$ cat src/rtl/fetch_pkg.sv
// Shared types for the instruction fetch stage: FIFO entry layout, fetch FSM
// states and the instruction size used to advance the PC.
package fetch_pkg;

  localparam int INST_BYTES = 4;

  typedef struct packed {
    logic [63:0] pc;
    logic [31:0] inst;
    logic        filled;
  } fetch_entry_t;

  typedef enum logic [1:0] {
    BOOT,
    RUN,
    FLUSH
  } fetch_state_t;

endpackage

$ cat src/rtl/fetch_fifo.sv
// In-order fetch buffer. Entries are allocated at the tail when a request
// fires, filled in order when responses return, and popped at the head by
// decode. Pointers carry one extra wrap bit so full and empty are distinct.
module fetch_fifo
  import fetch_pkg::*;
#(
  parameter int DEPTH = 4,
  localparam int PW = $clog2(DEPTH) + 1
) (
  input  logic         clk_i,
  input  logic         rst_ni,
  input  logic         alloc_i,
  input  logic [63:0]  alloc_pc_i,
  input  logic         fill_i,
  input  logic [31:0]  fill_inst_i,
  input  logic         pop_i,
  input  logic         clear_i,
  output logic [PW-1:0] count_o,
  output logic [PW-1:0] unfilled_o,
  output fetch_entry_t head_o
);

  localparam int AW = PW - 1;

  fetch_entry_t  mem_q [DEPTH];
  logic [PW-1:0] head_q, tail_q, fill_q;

  // Pointer update; a clear drops every entry, including unfilled ones.
  always_ff @(posedge clk_i or negedge rst_ni) begin
    if (!rst_ni) begin
      head_q <= '0;
      tail_q <= '0;
      fill_q <= '0;
    end else if (clear_i) begin
      head_q <= '0;
      tail_q <= '0;
      fill_q <= '0;
    end else begin
      if (alloc_i) tail_q <= tail_q + PW'(1);
      if (fill_i)  fill_q <= fill_q + PW'(1);
      if (pop_i)   head_q <= head_q + PW'(1);
    end
  end

  // Per-entry storage; allocation and fill never target the same slot.
  for (genvar gi = 0; gi < DEPTH; gi++) begin : g_entry
    // Capture the PC on allocation and the instruction word on fill.
    always_ff @(posedge clk_i or negedge rst_ni) begin
      if (!rst_ni) begin
        mem_q[gi] <= '0;
      end else if (clear_i) begin
        mem_q[gi].filled <= 1'b0;
      end else if (alloc_i && tail_q[AW-1:0] == AW'(gi)) begin
        mem_q[gi] <= '{pc: alloc_pc_i, inst: 32'h0, filled: 1'b0};
      end else if (fill_i && fill_q[AW-1:0] == AW'(gi)) begin
        mem_q[gi].inst   <= fill_inst_i;
        mem_q[gi].filled <= 1'b1;
      end
    end
  end

  assign count_o    = tail_q - head_q;
  assign unfilled_o = tail_q - fill_q;
  assign head_o     = mem_q[head_q[AW-1:0]];

endmodule

$ cat src/rtl/instr_fetch.sv
// Instruction fetch stage around an external PC register: computes next PC,
// issues in-order memory reads, buffers responses and hands them to decode.
// Redirects flush the buffer and drop responses still in flight.
// Optional build macro FETCH_PERF_CNT_EN adds fetch/stall counters.
module instr_fetch
  import fetch_pkg::*;
#(
  parameter int          DEPTH    = 4,
  parameter logic [63:0] RESET_PC = 64'h0
) (
  input  logic        clk_in,
  input  logic        rst_n_in,
  input  logic [63:0] pc_i,
  output logic [63:0] next_pc_o,
  input  logic        redirect_valid_i,
  input  logic [63:0] redirect_pc_i,
  output logic        imem_req_valid_o,
  input  logic        imem_req_ready_i,
  output logic [63:0] imem_req_addr_o,
  input  logic        imem_resp_valid_i,
  input  logic [31:0] imem_resp_data_i,
  output logic        inst_valid_o,
  input  logic        inst_ready_i,
  output logic [31:0] inst_o,
  output logic [63:0] inst_pc_o
`ifdef FETCH_PERF_CNT_EN
  ,
  output logic [31:0] fetch_cnt_o,
  output logic [31:0] stall_cnt_o
`endif
);

  localparam int PW = $clog2(DEPTH) + 1;

  fetch_state_t  state_q, state_d;
  logic [PW-1:0] drop_q, drop_d;
  logic [PW-1:0] count, unfilled, outstanding;
  fetch_entry_t  head;
  logic          alloc, fill, pop, clear, head_valid;

  fetch_fifo #(.DEPTH(DEPTH)) u_fifo (
    .clk_i       (clk_in),
    .rst_ni      (rst_n_in),
    .alloc_i     (alloc),
    .alloc_pc_i  (pc_i),
    .fill_i      (fill),
    .fill_inst_i (imem_resp_data_i),
    .pop_i       (pop),
    .clear_i     (clear),
    .count_o     (count),
    .unfilled_o  (unfilled),
    .head_o      (head)
  );

  assign head_valid      = (count != '0) && head.filled;
  assign inst_valid_o    = head_valid;
  assign inst_o          = head_valid ? head.inst : 32'h0;
  assign inst_pc_o       = head_valid ? head.pc : 64'h0;
  assign imem_req_addr_o = pc_i;
  // In RUN drop_q is zero and in FLUSH the buffer is empty, so the sum is
  // the number of responses still owed by memory in either state.
  assign outstanding     = unfilled + drop_q;

  // Next-state, next-PC and buffer control; redirect outranks everything.
  always_comb begin
    state_d          = state_q;
    drop_d           = drop_q;
    next_pc_o        = pc_i;
    imem_req_valid_o = 1'b0;
    alloc            = 1'b0;
    fill             = 1'b0;
    pop              = 1'b0;
    clear            = 1'b0;
    unique case (state_q)
      BOOT: begin
        next_pc_o = RESET_PC;
        state_d   = RUN;
      end
      default: begin
        if (redirect_valid_i) begin
          next_pc_o = redirect_pc_i;
          clear     = 1'b1;
          // A response arriving this cycle is already accounted for.
          drop_d    = (imem_resp_valid_i && outstanding != '0) ?
                      outstanding - PW'(1) : outstanding;
          state_d   = (drop_d != '0) ? FLUSH : RUN;
        end else if (state_q == FLUSH) begin
          if (imem_resp_valid_i && drop_q != '0) drop_d = drop_q - PW'(1);
          if (drop_d == '0) state_d = RUN;
        end else begin
          imem_req_valid_o = count < PW'(DEPTH);
          alloc            = imem_req_valid_o && imem_req_ready_i;
          if (alloc) next_pc_o = pc_i + 64'(INST_BYTES);
          fill             = imem_resp_valid_i && unfilled != '0;
          pop              = head_valid && inst_ready_i;
        end
      end
    endcase
  end

  // FSM state and pending-drop counter.
  always_ff @(posedge clk_in or negedge rst_n_in) begin
    if (!rst_n_in) begin
      state_q <= BOOT;
      drop_q  <= '0;
    end else begin
      state_q <= state_d;
      drop_q  <= drop_d;
    end
  end

  // A response with nothing outstanding is a memory protocol error.
  assert property (@(posedge clk_in) disable iff (!rst_n_in)
    (imem_resp_valid_i && state_q != BOOT) |-> (outstanding != '0));

`ifdef FETCH_PERF_CNT_EN
  logic [31:0] fetch_cnt_q, stall_cnt_q;

  // Saturating counts of request fires and decode-starved cycles.
  always_ff @(posedge clk_in or negedge rst_n_in) begin
    if (!rst_n_in) begin
      fetch_cnt_q <= '0;
      stall_cnt_q <= '0;
    end else if (state_q != BOOT) begin
      if (alloc && fetch_cnt_q != '1) fetch_cnt_q <= fetch_cnt_q + 32'd1;
      if (!head_valid && inst_ready_i && stall_cnt_q != '1)
        stall_cnt_q <= stall_cnt_q + 32'd1;
    end
  end

  assign fetch_cnt_o = fetch_cnt_q;
  assign stall_cnt_o = stall_cnt_q;
`endif

endmodule

$ cat config.mk
export PLATFORM = ihp-sg13g2
export DESIGN_NAME = instr_fetch
export DESIGN_NICKNAME = d
export VERILOG_FILES = /design/src/rtl/fetch_pkg.sv /design/src/rtl/fetch_fifo.sv /design/src/rtl/instr_fetch.sv
export SDC_FILE = /design/constraint.sdc
export NUM_CORES = 1
export LEC_CHECK = 0
export ABC_CLOCK_PERIOD_IN_PS = 2700
export BUFFER_PORTS_ARGS = -buffer_cell sg13g2_buf_4
export CORE_UTILIZATION = 45
export DETAILED_ROUTE_END_ITERATION = 12
export PLACE_DENSITY = 0.67
export SLEW_MARGIN = 30
export SYNTH_ARGS = -nofsm -noshare
export SYNTH_HDL_FRONTEND = slang
export SYNTH_SLANG_ARGS = --single-unit
$ cat constraint.sdc
create_clock -name clk_in -period 2.7 [get_ports clk_in]
set_clock_uncertainty 0.05 [all_clocks]
set_input_delay 0.405 -clock clk_in [delete_from_list [all_inputs] [get_ports clk_in]]
set_output_delay 0.405 -clock clk_in [all_outputs]
set_load 0.01 [all_outputs]
== Word-level counts from Yosys, hierarchy flattened ==
Cells that the tools add are included.
Storage, ports and cells
  bits in registers: 402
  input port bits: 166
  output and inout bits: 226
Cells by class
  add/sub/neg operators: 9
  $lt $le $gt $ge: 2
  eq/ne operators: 7
  muxes and demuxes: 53
  bitwise logic cells: 3
  reductions and logical operators: 47
Operators with widths (count)
  2-to-1 mux 64 bit: 5
  2-to-1 mux 33 bit: 8
  binary-select mux 97 bit (select 2 bit): 1
  2-to-1 mux 97 bit: 2
  adder 64 x 3 -> 64 bit (second input constant): 1
  2-to-1 mux 3 bit: 13
  nonzero test 3 bit: 11
  2-to-1 mux 32 bit: 1
  AND reduction 2 bit: 10
  2-to-1 mux 1 bit: 18
  nonzero test 2 bit: 8
  logical AND 1 bit: 14
  equality test 2 bit (second input constant): 5
  2-to-1 mux 2 bit: 5
  adder 3 x 1 -> 3 bit (second input constant): 3
  zero test 2 bit: 3
  subtractor 3 x 1 -> 3 bit (second input constant): 2
  subtractor 3 bit: 2
  equality test 2 x 1 -> 1 bit (second input constant): 2
  adder 3 bit: 1
  >= comparator 3 bit (second input constant): 1
  zero test 3 bit: 1
  less-than comparator 3 bit (second input constant): 1
  NOT 2 -> 3 bit: 1
  NOT 1 bit: 2

== Logic depth before layout (Yosys ltp) ==
Gate-level depths: netlist (run 1).
  depth in word-level cells: 11
  mapped depth: 12
  depth with buffers taken out: 6

== Cells and area by module ==
From an unflattened synthesis (run 1), not the netlist that was laid out.
Second synthesis, totals
  cell total of the unflattened synthesis: 2004
  area, all modules: 41664.9 um2
Modules (own cells, without submodules)
  fetch_fifo: instances 1, cells an instance 1307, area each 34977.9 um2, sequential area each 19448.6 um2
  instr_fetch: instances 1, cells an instance 697, area each 6687.0 um2, sequential area each 244.9 um2

== Worst setup path after synthesis (run 1) ==
OpenSTA, ideal clock, no wires.
  path kind: in2out
  start point: input port pc_i[24]
  end point: output port next_pc_o[63]
  data arrival time: 1539 ps
  required time: 2245 ps
  setup slack: 706 ps
  stages: 10
  path buffers: 4
  path through: buf_4 > nand4_1 > buf_2 > nor4_1 > nand4_1 > buf_4 > or4_1 > buf_4 > or4_1 > nand3_1
Between the ends
  longest elaborated chain between the ends: 5
RTL lines
  from (decl): line instr_fetch.sv:13  | input logic [63:0] pc_i,
  adder 64 x 3 -> 64 bit: line instr_fetch.sv:93  | if (alloc) next_pc_o = pc_i + 64'(INST_BYTES);
  2-to-1 mux 64 bit: line instr_fetch.sv:93
  2-to-1 mux 64 bit: line instr_fetch.sv:87  | end else if (state_q == FLUSH) begin
  2-to-1 mux 64 bit: line instr_fetch.sv:80  | if (redirect_valid_i) begin
  2-to-1 mux 64 bit: line instr_fetch.sv:74  | unique case (state_q)
  to (decl): line instr_fetch.sv:14  | output logic [63:0] next_pc_o,
No other way between the ends.

== Worst setup path in the final report (run 1) ==
  start point: register u_fifo.head_q[0]
  end point: output port inst_o[26]
Between the ends
  longest elaborated chain between the ends: 6
RTL lines
  from (decl): line fetch_fifo.sv:26  | logic [PW-1:0] head_q, tail_q, fill_q;
  from (signal assigned): line fetch_fifo.sv:41  | if (pop_i) head_q <= head_q + PW'(1);
  parallel branches: the longest is 5 deep, another holds subtractor 3 bit
  2-to-1 mux 32 bit (*): line instr_fetch.sv:57  | assign inst_o = head_valid ? head.inst : 32'h0;
  to (decl): line instr_fetch.sv:24  | output logic [31:0] inst_o,
Every way passes the cells marked *. The select of a mux whose other input is x is not followed.

==> impl_metrics.csv, run 1 <==
group,metric,value,unit
clock_tree,cts_root_buffer,"buf_16",
pwr,sw_frac_of_total,0.197,
synthesis,synthesis.instances,2065,
pwr,power.switching,0.00412,W
floorplanning,design.portCount,392,
detailed_routing,post_drt_via_cell_ratio,6.71,
finish,layout.cells.non_filler,2540,
synthesis,netlist_top_cells_area,"dfrbpq_1 (48%), mux2_1 (12%), mux4_1 (9.1%)",
setup_path,worst_path_arrival_time,2090,ps
detailed_routing,wirelength_metal2,49.0,mm
pwr,power.density,432,nW/um^2
synthesis,synth.largest_area_cell,"dfrbpq_1",
clock_tree,htree_num_levels,3,
timing,finalHoldViolations,0,
clock_tree,clock-sinks,402,
min_path,hold-path-cell-count,2,
timing,final.setup.worst_slack,151,ps
global_route,grt_antenna_before_repair,0,
clock_tree,tritoncts.num_buffers,60,
timing,timing.fmax,392,MHz
synthesis,syn_area_per_cell,19.7,sq um
detailed_routing,wl_metal4,2.10,mm
outcome,status,"finished, final reports clean",
setup_path,rrSetupSlack,480,ps
pwr,seqPwrFrac,0.560,
setup_path,cpMaxStageDelayCell,"buf_1",
setup_path,reg2reg_capture_point,"u_fifo.mem_q[304]",
setup_path,setup.worst_path.end_class,"primary output",
global_route,overflow,0,
global_route,pin_count_of_the_biggest_net_entering_global_routing,9,
synthesis,post_synthesis_instance_area,40700,sq um
clock_tree,tritoncts,"built",
detailed_routing,routed_wire_length_per_instance,37.3,um
synthesis,netlist-cell-type-count,34,
detailed_routing,detailedRoute.firstIterationViolations,849,
clock_tree,clk_pin_slew,30,ps
finish,antenna-diode-count,0,
pwr,cell_internal_pwr,0.0168,W
timing,slew-limit-headroom,0.799,
timing,final_period_minus_worst_setup_slack,2550,ps
placed_design,post-place-cells,2471,
pwr,p_comb_frac,0.184,
setup_path,timing.critical_path.cells,"buf_1 > buf_1 > buf_1 > mux4_1 > and2_1 > buf_4",
timing,setup_repair_after_global_routing_missed_its_margin,"yes",
placed_design,post-dp-hpwl,74.3,mm
detailed_routing,vias,17000,
floorplanning,die_height,336,um
min_path,whs_endpoint,"u_fifo.mem_q[306]",
setup_path,rr_startpoint,"u_fifo.tail_q[0]",
min_path,hold_path.startpoint,"u_fifo.mem_q[306]",
global_route,first_global_vias,18100,
setup_path,worstRegToRegCells,11,
detailed_routing,detail_route.drc_violations,0,
setup_path,critical_path_required,2250,ps
global_route,grt_pass1_wl,140,mm
floorplanning,die_w,336,um
placed_design,globalplace.congestion,0.515,
setup_path,critical_path.max_fanout,8,
global_route,grt_use_total,0.107,
pwr,power.static_leakage,2940,nW
flow_run,drv_cap,0,
floorplanning,rows,79,
min_path,worst_hold_path_type,"flop to flop",
timing,timing.setup.tns,0,ps
floorplanning,tap-cell-count,0,
timing,drv_fanout,0,
synthesis,synth_seq_area_share,0.484,
finish,finish.net_count,2702,
detailed_routing,first_pass_iters,5,
timing,fin_crit_sh,0.944,
clock_tree,clock_path_buffers,3,
finish,syn_to_final_growth,19.0,%
floorplanning,die_area,113000,sq um
timing,slew_viol_final,0,
floorplanning,fp.coreArea,89600,sq um
placed_design,worst_setup_slack_before_clock_tree_synthesis,128,ps
timing,worst_pin_slew,505,ps
setup_path,worstSetupStartpointType,"flop",
synthesis,ys_warn_count,1,
detailed_routing,routed_wirelength,94.7,mm
placed_design,port_buffers,391,
floorplanning,initial_core_util,0.454,
clock_tree,insertion_delay,290,ps
synthesis,post-synth-top-area-fraction,0.484,
finish,drive_above_1_share,0.206,
synthesis,synth_top_flop_cell,"dfrbpq_1",
pwr,power.share.clock,0.256,
timing,setup_viol,0,
setup_path,timing.critical_path.slowest_cell_delay,370,ps
synthesis,syn-num-nets,2231,
setup_path,critPathKind,"flop to primary output",
synthesis,ys_seq_elements,402,
detailed_routing,routed_wire_length_on_metal3,43.6,mm
detailed_routing,postRouteAntennaNets,0,
pwr,irDropWorstVdd,0.00744,V
setup_path,cpMostUsedCell,"buf_1",
-- cell families (layout without fill, tap and decap cells) --
family / count (synthesis) / count (layout) / synth area share
muxes: 355 / 355 / 0.206
and+or+nand+nor: 685 / 685 / 0.145
buffers and inverters: 337 / 812 / 0.0908
AOI/OAI and AO/OA: 225 / 225 / 0.0515
xor gates and xnor gates: 61 / 61 / 0.0218
DFF: 402 / 402 / 0.484
-- flip-flops by register name (all words and copies together) (netlist names) --
name and flops:
drop_q 3, state_q 2, u_fifo.tail_q 3, u_fifo.mem_q 388, u_fifo.fill_q 3, u_fifo.head_q 3
-- final cells by class --
type / count / area (sq um)
fillers: 4722 / 41200
flip-flops and latches: 402 / 19700
multi-input cells: 1326 / 17300
repair buffers: 717 / 8190
clock buffers: 66 / 2990
inverters: 29 / 161
-- synthesized netlist by cell type (5+ instances only) --
master    instances
nand2b_1         12
dfrbpq_1        402
buf_4            34
nor4_1           23
mux4_1           97
buf_2            74
o21ai_1          60
nor2_1           36
nand4_1          27
inv_1            28
nor3_1           34
mux2_1          258
a22oi_1           9
nand3_1          69
a21oi_1         148
and3_1            5
nor4_2            7
and2_1          106
buf_8            56
nor3_2            5
nand2_1         317
nor2b_1          12
buf_1           144
nand3b_1         22
a21o_1            5
xnor2_1          59
-- power groups by stage --
stage,clock (W),sequential (W),combinational (W)
after global routing,0.00558,0.0118,0.00416
after global placement,0,0.0117,0.00375
after floorplan,0,0.0115,0.00277
final,0.00535,0.0117,0.00384
after detailed placement,0,0.0118,0.00382
after CTS,0.00537,0.0117,0.00385
-- cells in the final DEF, fill, tap and decap left out, types with 4 or more instances in the layout --
cell	n
nor4_2	10
nor3_1	32
mux2_1	258
o21ai_1	60
and3_1	5
nand3b_1	22
dfrbpq_1	402
nand2b_1	12
nor3_2	7
a22oi_1	9
nor2b_1	12
nor4_1	20
buf_4	396
nor2_1	36
buf_1	282
mux4_1	97
and2_1	106
nand2_1	317
nand4_1	27
buf_16	66
inv_1	27
xnor2_1	59
nand3_1	69
or2_1	4
a21o_1	5
buf_2	36
a21oi_1	148
-- what timing repair did --
action                     in CTS  in global routing
hold buffers                    0                  0
setup buffers                   1                  2
setup endpoints to repair       3                 41
pin swaps                       1                  4
resized for setup               0                 11
-- worst max-delay path by stage --
stage          cells after the start        startpoint             to  slack (ps)
6_report                           6  u_fifo.head_q[0]     inst_o[26]         150
4_1_cts                            6  u_fifo.head_q[0]   inst_pc_o[4]           3
5_1_grt                           12  u_fifo.tail_q[0]  next_pc_o[18]         -30
3_3_place_gp                       9           pc_i[5]  next_pc_o[46]         120
3_5_place_dp                       9           pc_i[5]  next_pc_o[46]         130
2_1_floorplan                     10          pc_i[24]  next_pc_o[63]         710
-- stage by stage --
stage	utilization	total power (W)	area, sq um	hold slack, ps
2_1_floorplan	-	0.0142	40700	218
3_3_place_gp	0.505	0.0154	45300	233
3_5_place_dp	0.505	0.0156	45300	239
4_1_cts	0.539	0.0209	48300	189
5_1_grt	0.540	0.0216	48400	196
6_report	0.540	0.0209	48400	247
-- critical path, delay by kind of cell (launching register included) --
family                 cells  cell delay [ps]
multiplexers               1              320
AND/OR/NAND/NOR            1               90
flip-flops                 1              240
buffers and inverters      4             1150
-- layer usage --
| metal | part of all wire | vias to the layer above | track usage |
|---|---|---|---|
| Metal4 | 0.022 | 6 | 0.00169 |
| Metal1 | - | 8446 | - |
| Metal5 | 0.00059 | - | 0 |
| Metal2 | 0.52 | 8286 | 0.255 |
| Metal3 | 0.46 | 307 | 0.177 |
Power figures use the tool's default switching activity.
==> inputs of run 2 (changes only) <==
--- a/config.mk
+++ b/config.mk
@@ -5,11 +5,13 @@
 export SDC_FILE = /design/constraint.sdc
 export NUM_CORES = 1
 export LEC_CHECK = 0
-export ABC_CLOCK_PERIOD_IN_PS = 2700
+export ABC_AREA = 1
+export ABC_CLOCK_PERIOD_IN_PS = 2200
 export BUFFER_PORTS_ARGS = -buffer_cell sg13g2_buf_4
+export CORE_MARGIN = 22
 export CORE_UTILIZATION = 45
 export DETAILED_ROUTE_END_ITERATION = 12
-export PLACE_DENSITY = 0.67
+export PLACE_DENSITY = 0.7
 export SLEW_MARGIN = 30
 export SYNTH_ARGS = -nofsm -noshare
 export SYNTH_HDL_FRONTEND = slang
==> constraint.sdc (replaced) <==
create_clock -name clk_in -period 2.2 [get_ports clk_in]
set_clock_uncertainty 0.05 [all_clocks]
set_input_delay 0.33 -clock clk_in [delete_from_list [all_inputs] [get_ports clk_in]]
set_output_delay 0.33 -clock clk_in [all_outputs]
set_load 0.01 [all_outputs]
==> run 2 against run 1 <==
  * The flow now finishes with violations (negative setup slack)
  * Global-route usage grew 0.96 points
  * Clock power grew 23%
  * Design area grew 1.7%
  * Routed wire length grew 7.2%
  * Cell count grew 32%
  * Synthesized cell count grew 26%
  * Synthesized area shrank 7.0%
  * Critical endpoint is now next_pc_o[58]
==> impl_metrics.csv, run 2 <==
group,metric,value,unit
pwr,power.density,508,nW/um^2
global_route,overflow,0,
global_route,grt_pass1_wl,153,mm
floorplanning,initial_core_util,0.455,
min_path,hold_path.startpoint,"imem_resp_data_i[30]",
finish,syn_to_final_growth,30.1,%
global_route,grt_antenna_before_repair,0,
global_route,pin_count_of_the_biggest_net_entering_global_routing,9,
setup_path,timing.critical_path.cells,"inv_8 > nor2_2 > o21ai_1 > nand2_2 > nand4_1 > buf_4 > nor3_2 > nand4_1 > buf_4 > nor3_2 > buf_8 > nand4_1 > buf_2 > nor3_2 > nand4_1 > nor3_2 > buf_8 > inv_2 > nor3_2 > nor2_2 > o21ai_1 > buf_4",
global_route,grt_use_total,0.116,
clock_tree,cts_root_buffer,"buf_16",
floorplanning,fp.coreArea,83200,sq um
synthesis,synth_top_flop_cell,"dfrbpq_1",
synthesis,syn-num-nets,2772,
setup_path,crit_start,"u_fifo.head_q[1]",
clock_tree,htree_num_levels,3,
setup_path,worstSetupStartpointType,"flop",
finish,drive_above_1_share,0.196,
timing,final.setup.worst_slack,-824,ps
detailed_routing,first_pass_iters,5,
timing,timing.setup.tns,-24160,ps
pwr,p_comb_frac,0.181,
placed_design,post-dp-hpwl,81.5,mm
pwr,power.static_leakage,2470,nW
setup_path,path_buf_inv,8,
synthesis,synth_seq_area_share,0.521,
finish,multi_input_comb_area,14800,sq um
pwr,total_power,0.0250,W
pwr,cell_internal_pwr,0.0196,W
pwr,power.share.clock,0.264,
synthesis,synthesis.instances,2606,
outcome,status,"complete, but fails checks",
placed_design,port_buffers,391,
clock_tree,insertion_delay,290,ps
pwr,seqPwrFrac,0.555,
detailed_routing,vias,20800,
synthesis,post_synthesis_instance_area,37800,sq um
finish,max_flop_register,"u_fifo.mem_q",
timing,final_period_minus_worst_setup_slack,3020,ps
setup_path,worst_path_arrival_time,2640,ps
setup_path,critPathKind,"flop to primary output",
finish,antenna-diode-count,0,
floorplanning,die_w,334,um
timing,drv_fanout,0,
clock_tree,cts_hold_buffers,0,
floorplanning,die_area,111000,sq um
clock_tree,clk_pin_slew,20,ps
setup_path,cpMaxStageDelayCell,"dfrbpq_2",
clock_tree,tritoncts,"built",
synthesis,ys_warn_count,1,
synthesis,synth_top_cells_by_count,"dfrbpq_1 (402), nand2_1 (356), o21ai_1 (348)",
timing,slew-limit-headroom,0.854,
timing,setup_repair_after_global_routing_missed_its_margin,"yes",
setup_path,critical_path.top_delay_family,"simple AND/OR/NAND/NOR gates",
detailed_routing,routed_wirelength,102,mm
detailed_routing,routed_wire_length_per_instance,30.3,um
detailed_routing,postRouteAntennaNets,0,
pwr,sw_frac_of_total,0.214,
floorplanning,rows,76,
detailed_routing,detailedRoute.firstIterationViolations,1211,
clock_tree,clock_path_buffers,3,
outcome,violations,"negative setup slack",
synthesis,post-synth-top-area-fraction,0.521,
floorplanning,die_height,334,um
synthesis,netlist-cell-type-count,29,
placed_design,post-place-cells,3266,
setup_path,cpMostUsedCell,"nor3_2",
synthesis,ys_seq_elements,402,
finish,layout_common_cells,"buf_1 (426), buf_4 (410), dfrbpq_1 (399)",
setup_path,rr_startpoint,"u_fifo.tail_q[1]",
detailed_routing,detail_route.drc_violations,0,
floorplanning,design.portCount,392,
synthesis,synth_most_common_cell,"dfrbpq_1",
global_route,first_global_vias,20900,
setup_path,setup.worst_path.end_class,"primary output",
setup_path,critical_path.max_fanout,6,
placed_design,globalplace.congestion,0.613,
finish,final_util,0.591,
clock_tree,clock-sinks,402,
finish,most_common_library_cell_in_the_layout_ignoring_fill_and_taps,"buf_1",
floorplanning,tap-cell-count,0,
pwr,irDropWorstVdd,0.0134,V
setup_path,timing.critical_path.slowest_cell_delay,240,ps
placed_design,worst_setup_slack_before_clock_tree_synthesis,-704,ps
timing,finalHoldViolations,0,
synthesis,netlist_top_cells_area,"dfrbpq_1 (52%), o21ai_1 (8.4%), nand2_1 (6.8%)",
finish,finish.net_count,3516,
finish,sequential_cell_area,19700,sq um
detailed_routing,post_drt_via_cell_ratio,6.19,
finish,layout.cells.non_filler,3354,
pwr,power.switching,0.00535,W
synthesis,synth.largest_area_cell,"dfrbpq_1",
timing,setup_viol,63,
clock_tree,tritoncts.num_buffers,60,
min_path,worst_hold_path_type,"input pin to flop",
finish,largest_register_ff_count,388,
synthesis,syn_area_per_cell,14.5,sq um
timing,worst_pin_slew,366,ps
timing,slew_viol_final,0,
setup_path,critical_path_required,1820,ps
flow_run,drv_cap,0,
finish,fillCellCount,4444,
timing,timing.fmax,331,MHz
timing,fin_crit_sh,1.37,
==> run 2: worst register-to-register path: cells and delay by family, from the launching register on <==
kind                      cells  stage delay, ps
AOI/OAI and AO/OA             2             160
xor gates and xnor gates      2             290
buffers and inverters         3             450
DFF                           1             210
and+or+nand+nor               6             700
==> run 2: routing by layer <==
| layer | global-route usage | wire [um] | up-vias |
|---|---|---|---|
| Metal3 | 0.187 | 45200 | 596 |
| Metal5 | 0 | 34 | - |
| Metal4 | 0.00237 | 3740 | 6 |
| Metal1 | - | - | 10400 |
| Metal2 | 0.286 | 52600 | 9793 |
==> run 2: layout make-up <==
cell class / count / share of cell area
timing repair buffer: 938 / 0.207
sequential: 402 / 0.401
inverter: 267 / 0.0304
multi-input combinational: 1681 / 0.301
clock buffer: 66 / 0.0609
==> run 2: power groups by stage <==
stage / logic, W / registers [W] / clock network, W
floorplan: 0.00276 / 0.0137 / 0
global placement: 0.00428 / 0.0138 / 0
detailed placement: 0.00442 / 0.0139 / 0
CTS: 0.00447 / 0.0138 / 0.00661
global route: 0.00501 / 0.0140 / 0.00686
finish: 0.00451 / 0.0139 / 0.00660
==> run 2: repair_timing <==
action                                  4_1_cts  5_1_grt
resized for setup                            47       71
setup buffers                                18       14
endpoints found under the setup margin      128      218
pin swaps                                    20       17
==> run 2: metrics by stage <==
step / instance area [sq um] / hold slack (ps)
floorplan: 37800 / 216
global placement: 45600 / 225
detailed placement: 45600 / 229
CTS: 48900 / 118
global route: 49200 / 115
finish: 49200 / 161
==> run 2: worst paths after layout <==
check / end / slack [ps] / cells past startpoint
worst max register to register: u_fifo.mem_q[318] / 210 / 13
worst min register to register: u_fifo.mem_q[297] / 230 / 2
worst max-delay path: next_pc_o[58] / -820 / 22
worst min-delay path: u_fifo.mem_q[225] / 160 / 3
min in group asynchronous: u_fifo.mem_q[287] / 360 / 2
max in group asynchronous: u_fifo.mem_q[286] / 1110 / 4
==> run 2: logic make-up (layout without fill, tap and decap cells) <==
| group | after synthesis | in the layout | synth area share |
|---|---|---|---|
| AND/OR/NAND/NOR | 941 | 941 | 0.202 |
| AO/OA/AOI/OAI | 729 | 729 | 0.181 |
| buffers and inverters | 523 | 1271 | 0.0918 |
| flip-flops | 402 | 402 | 0.521 |
| XOR/XNOR | 11 | 11 | 0.00422 |
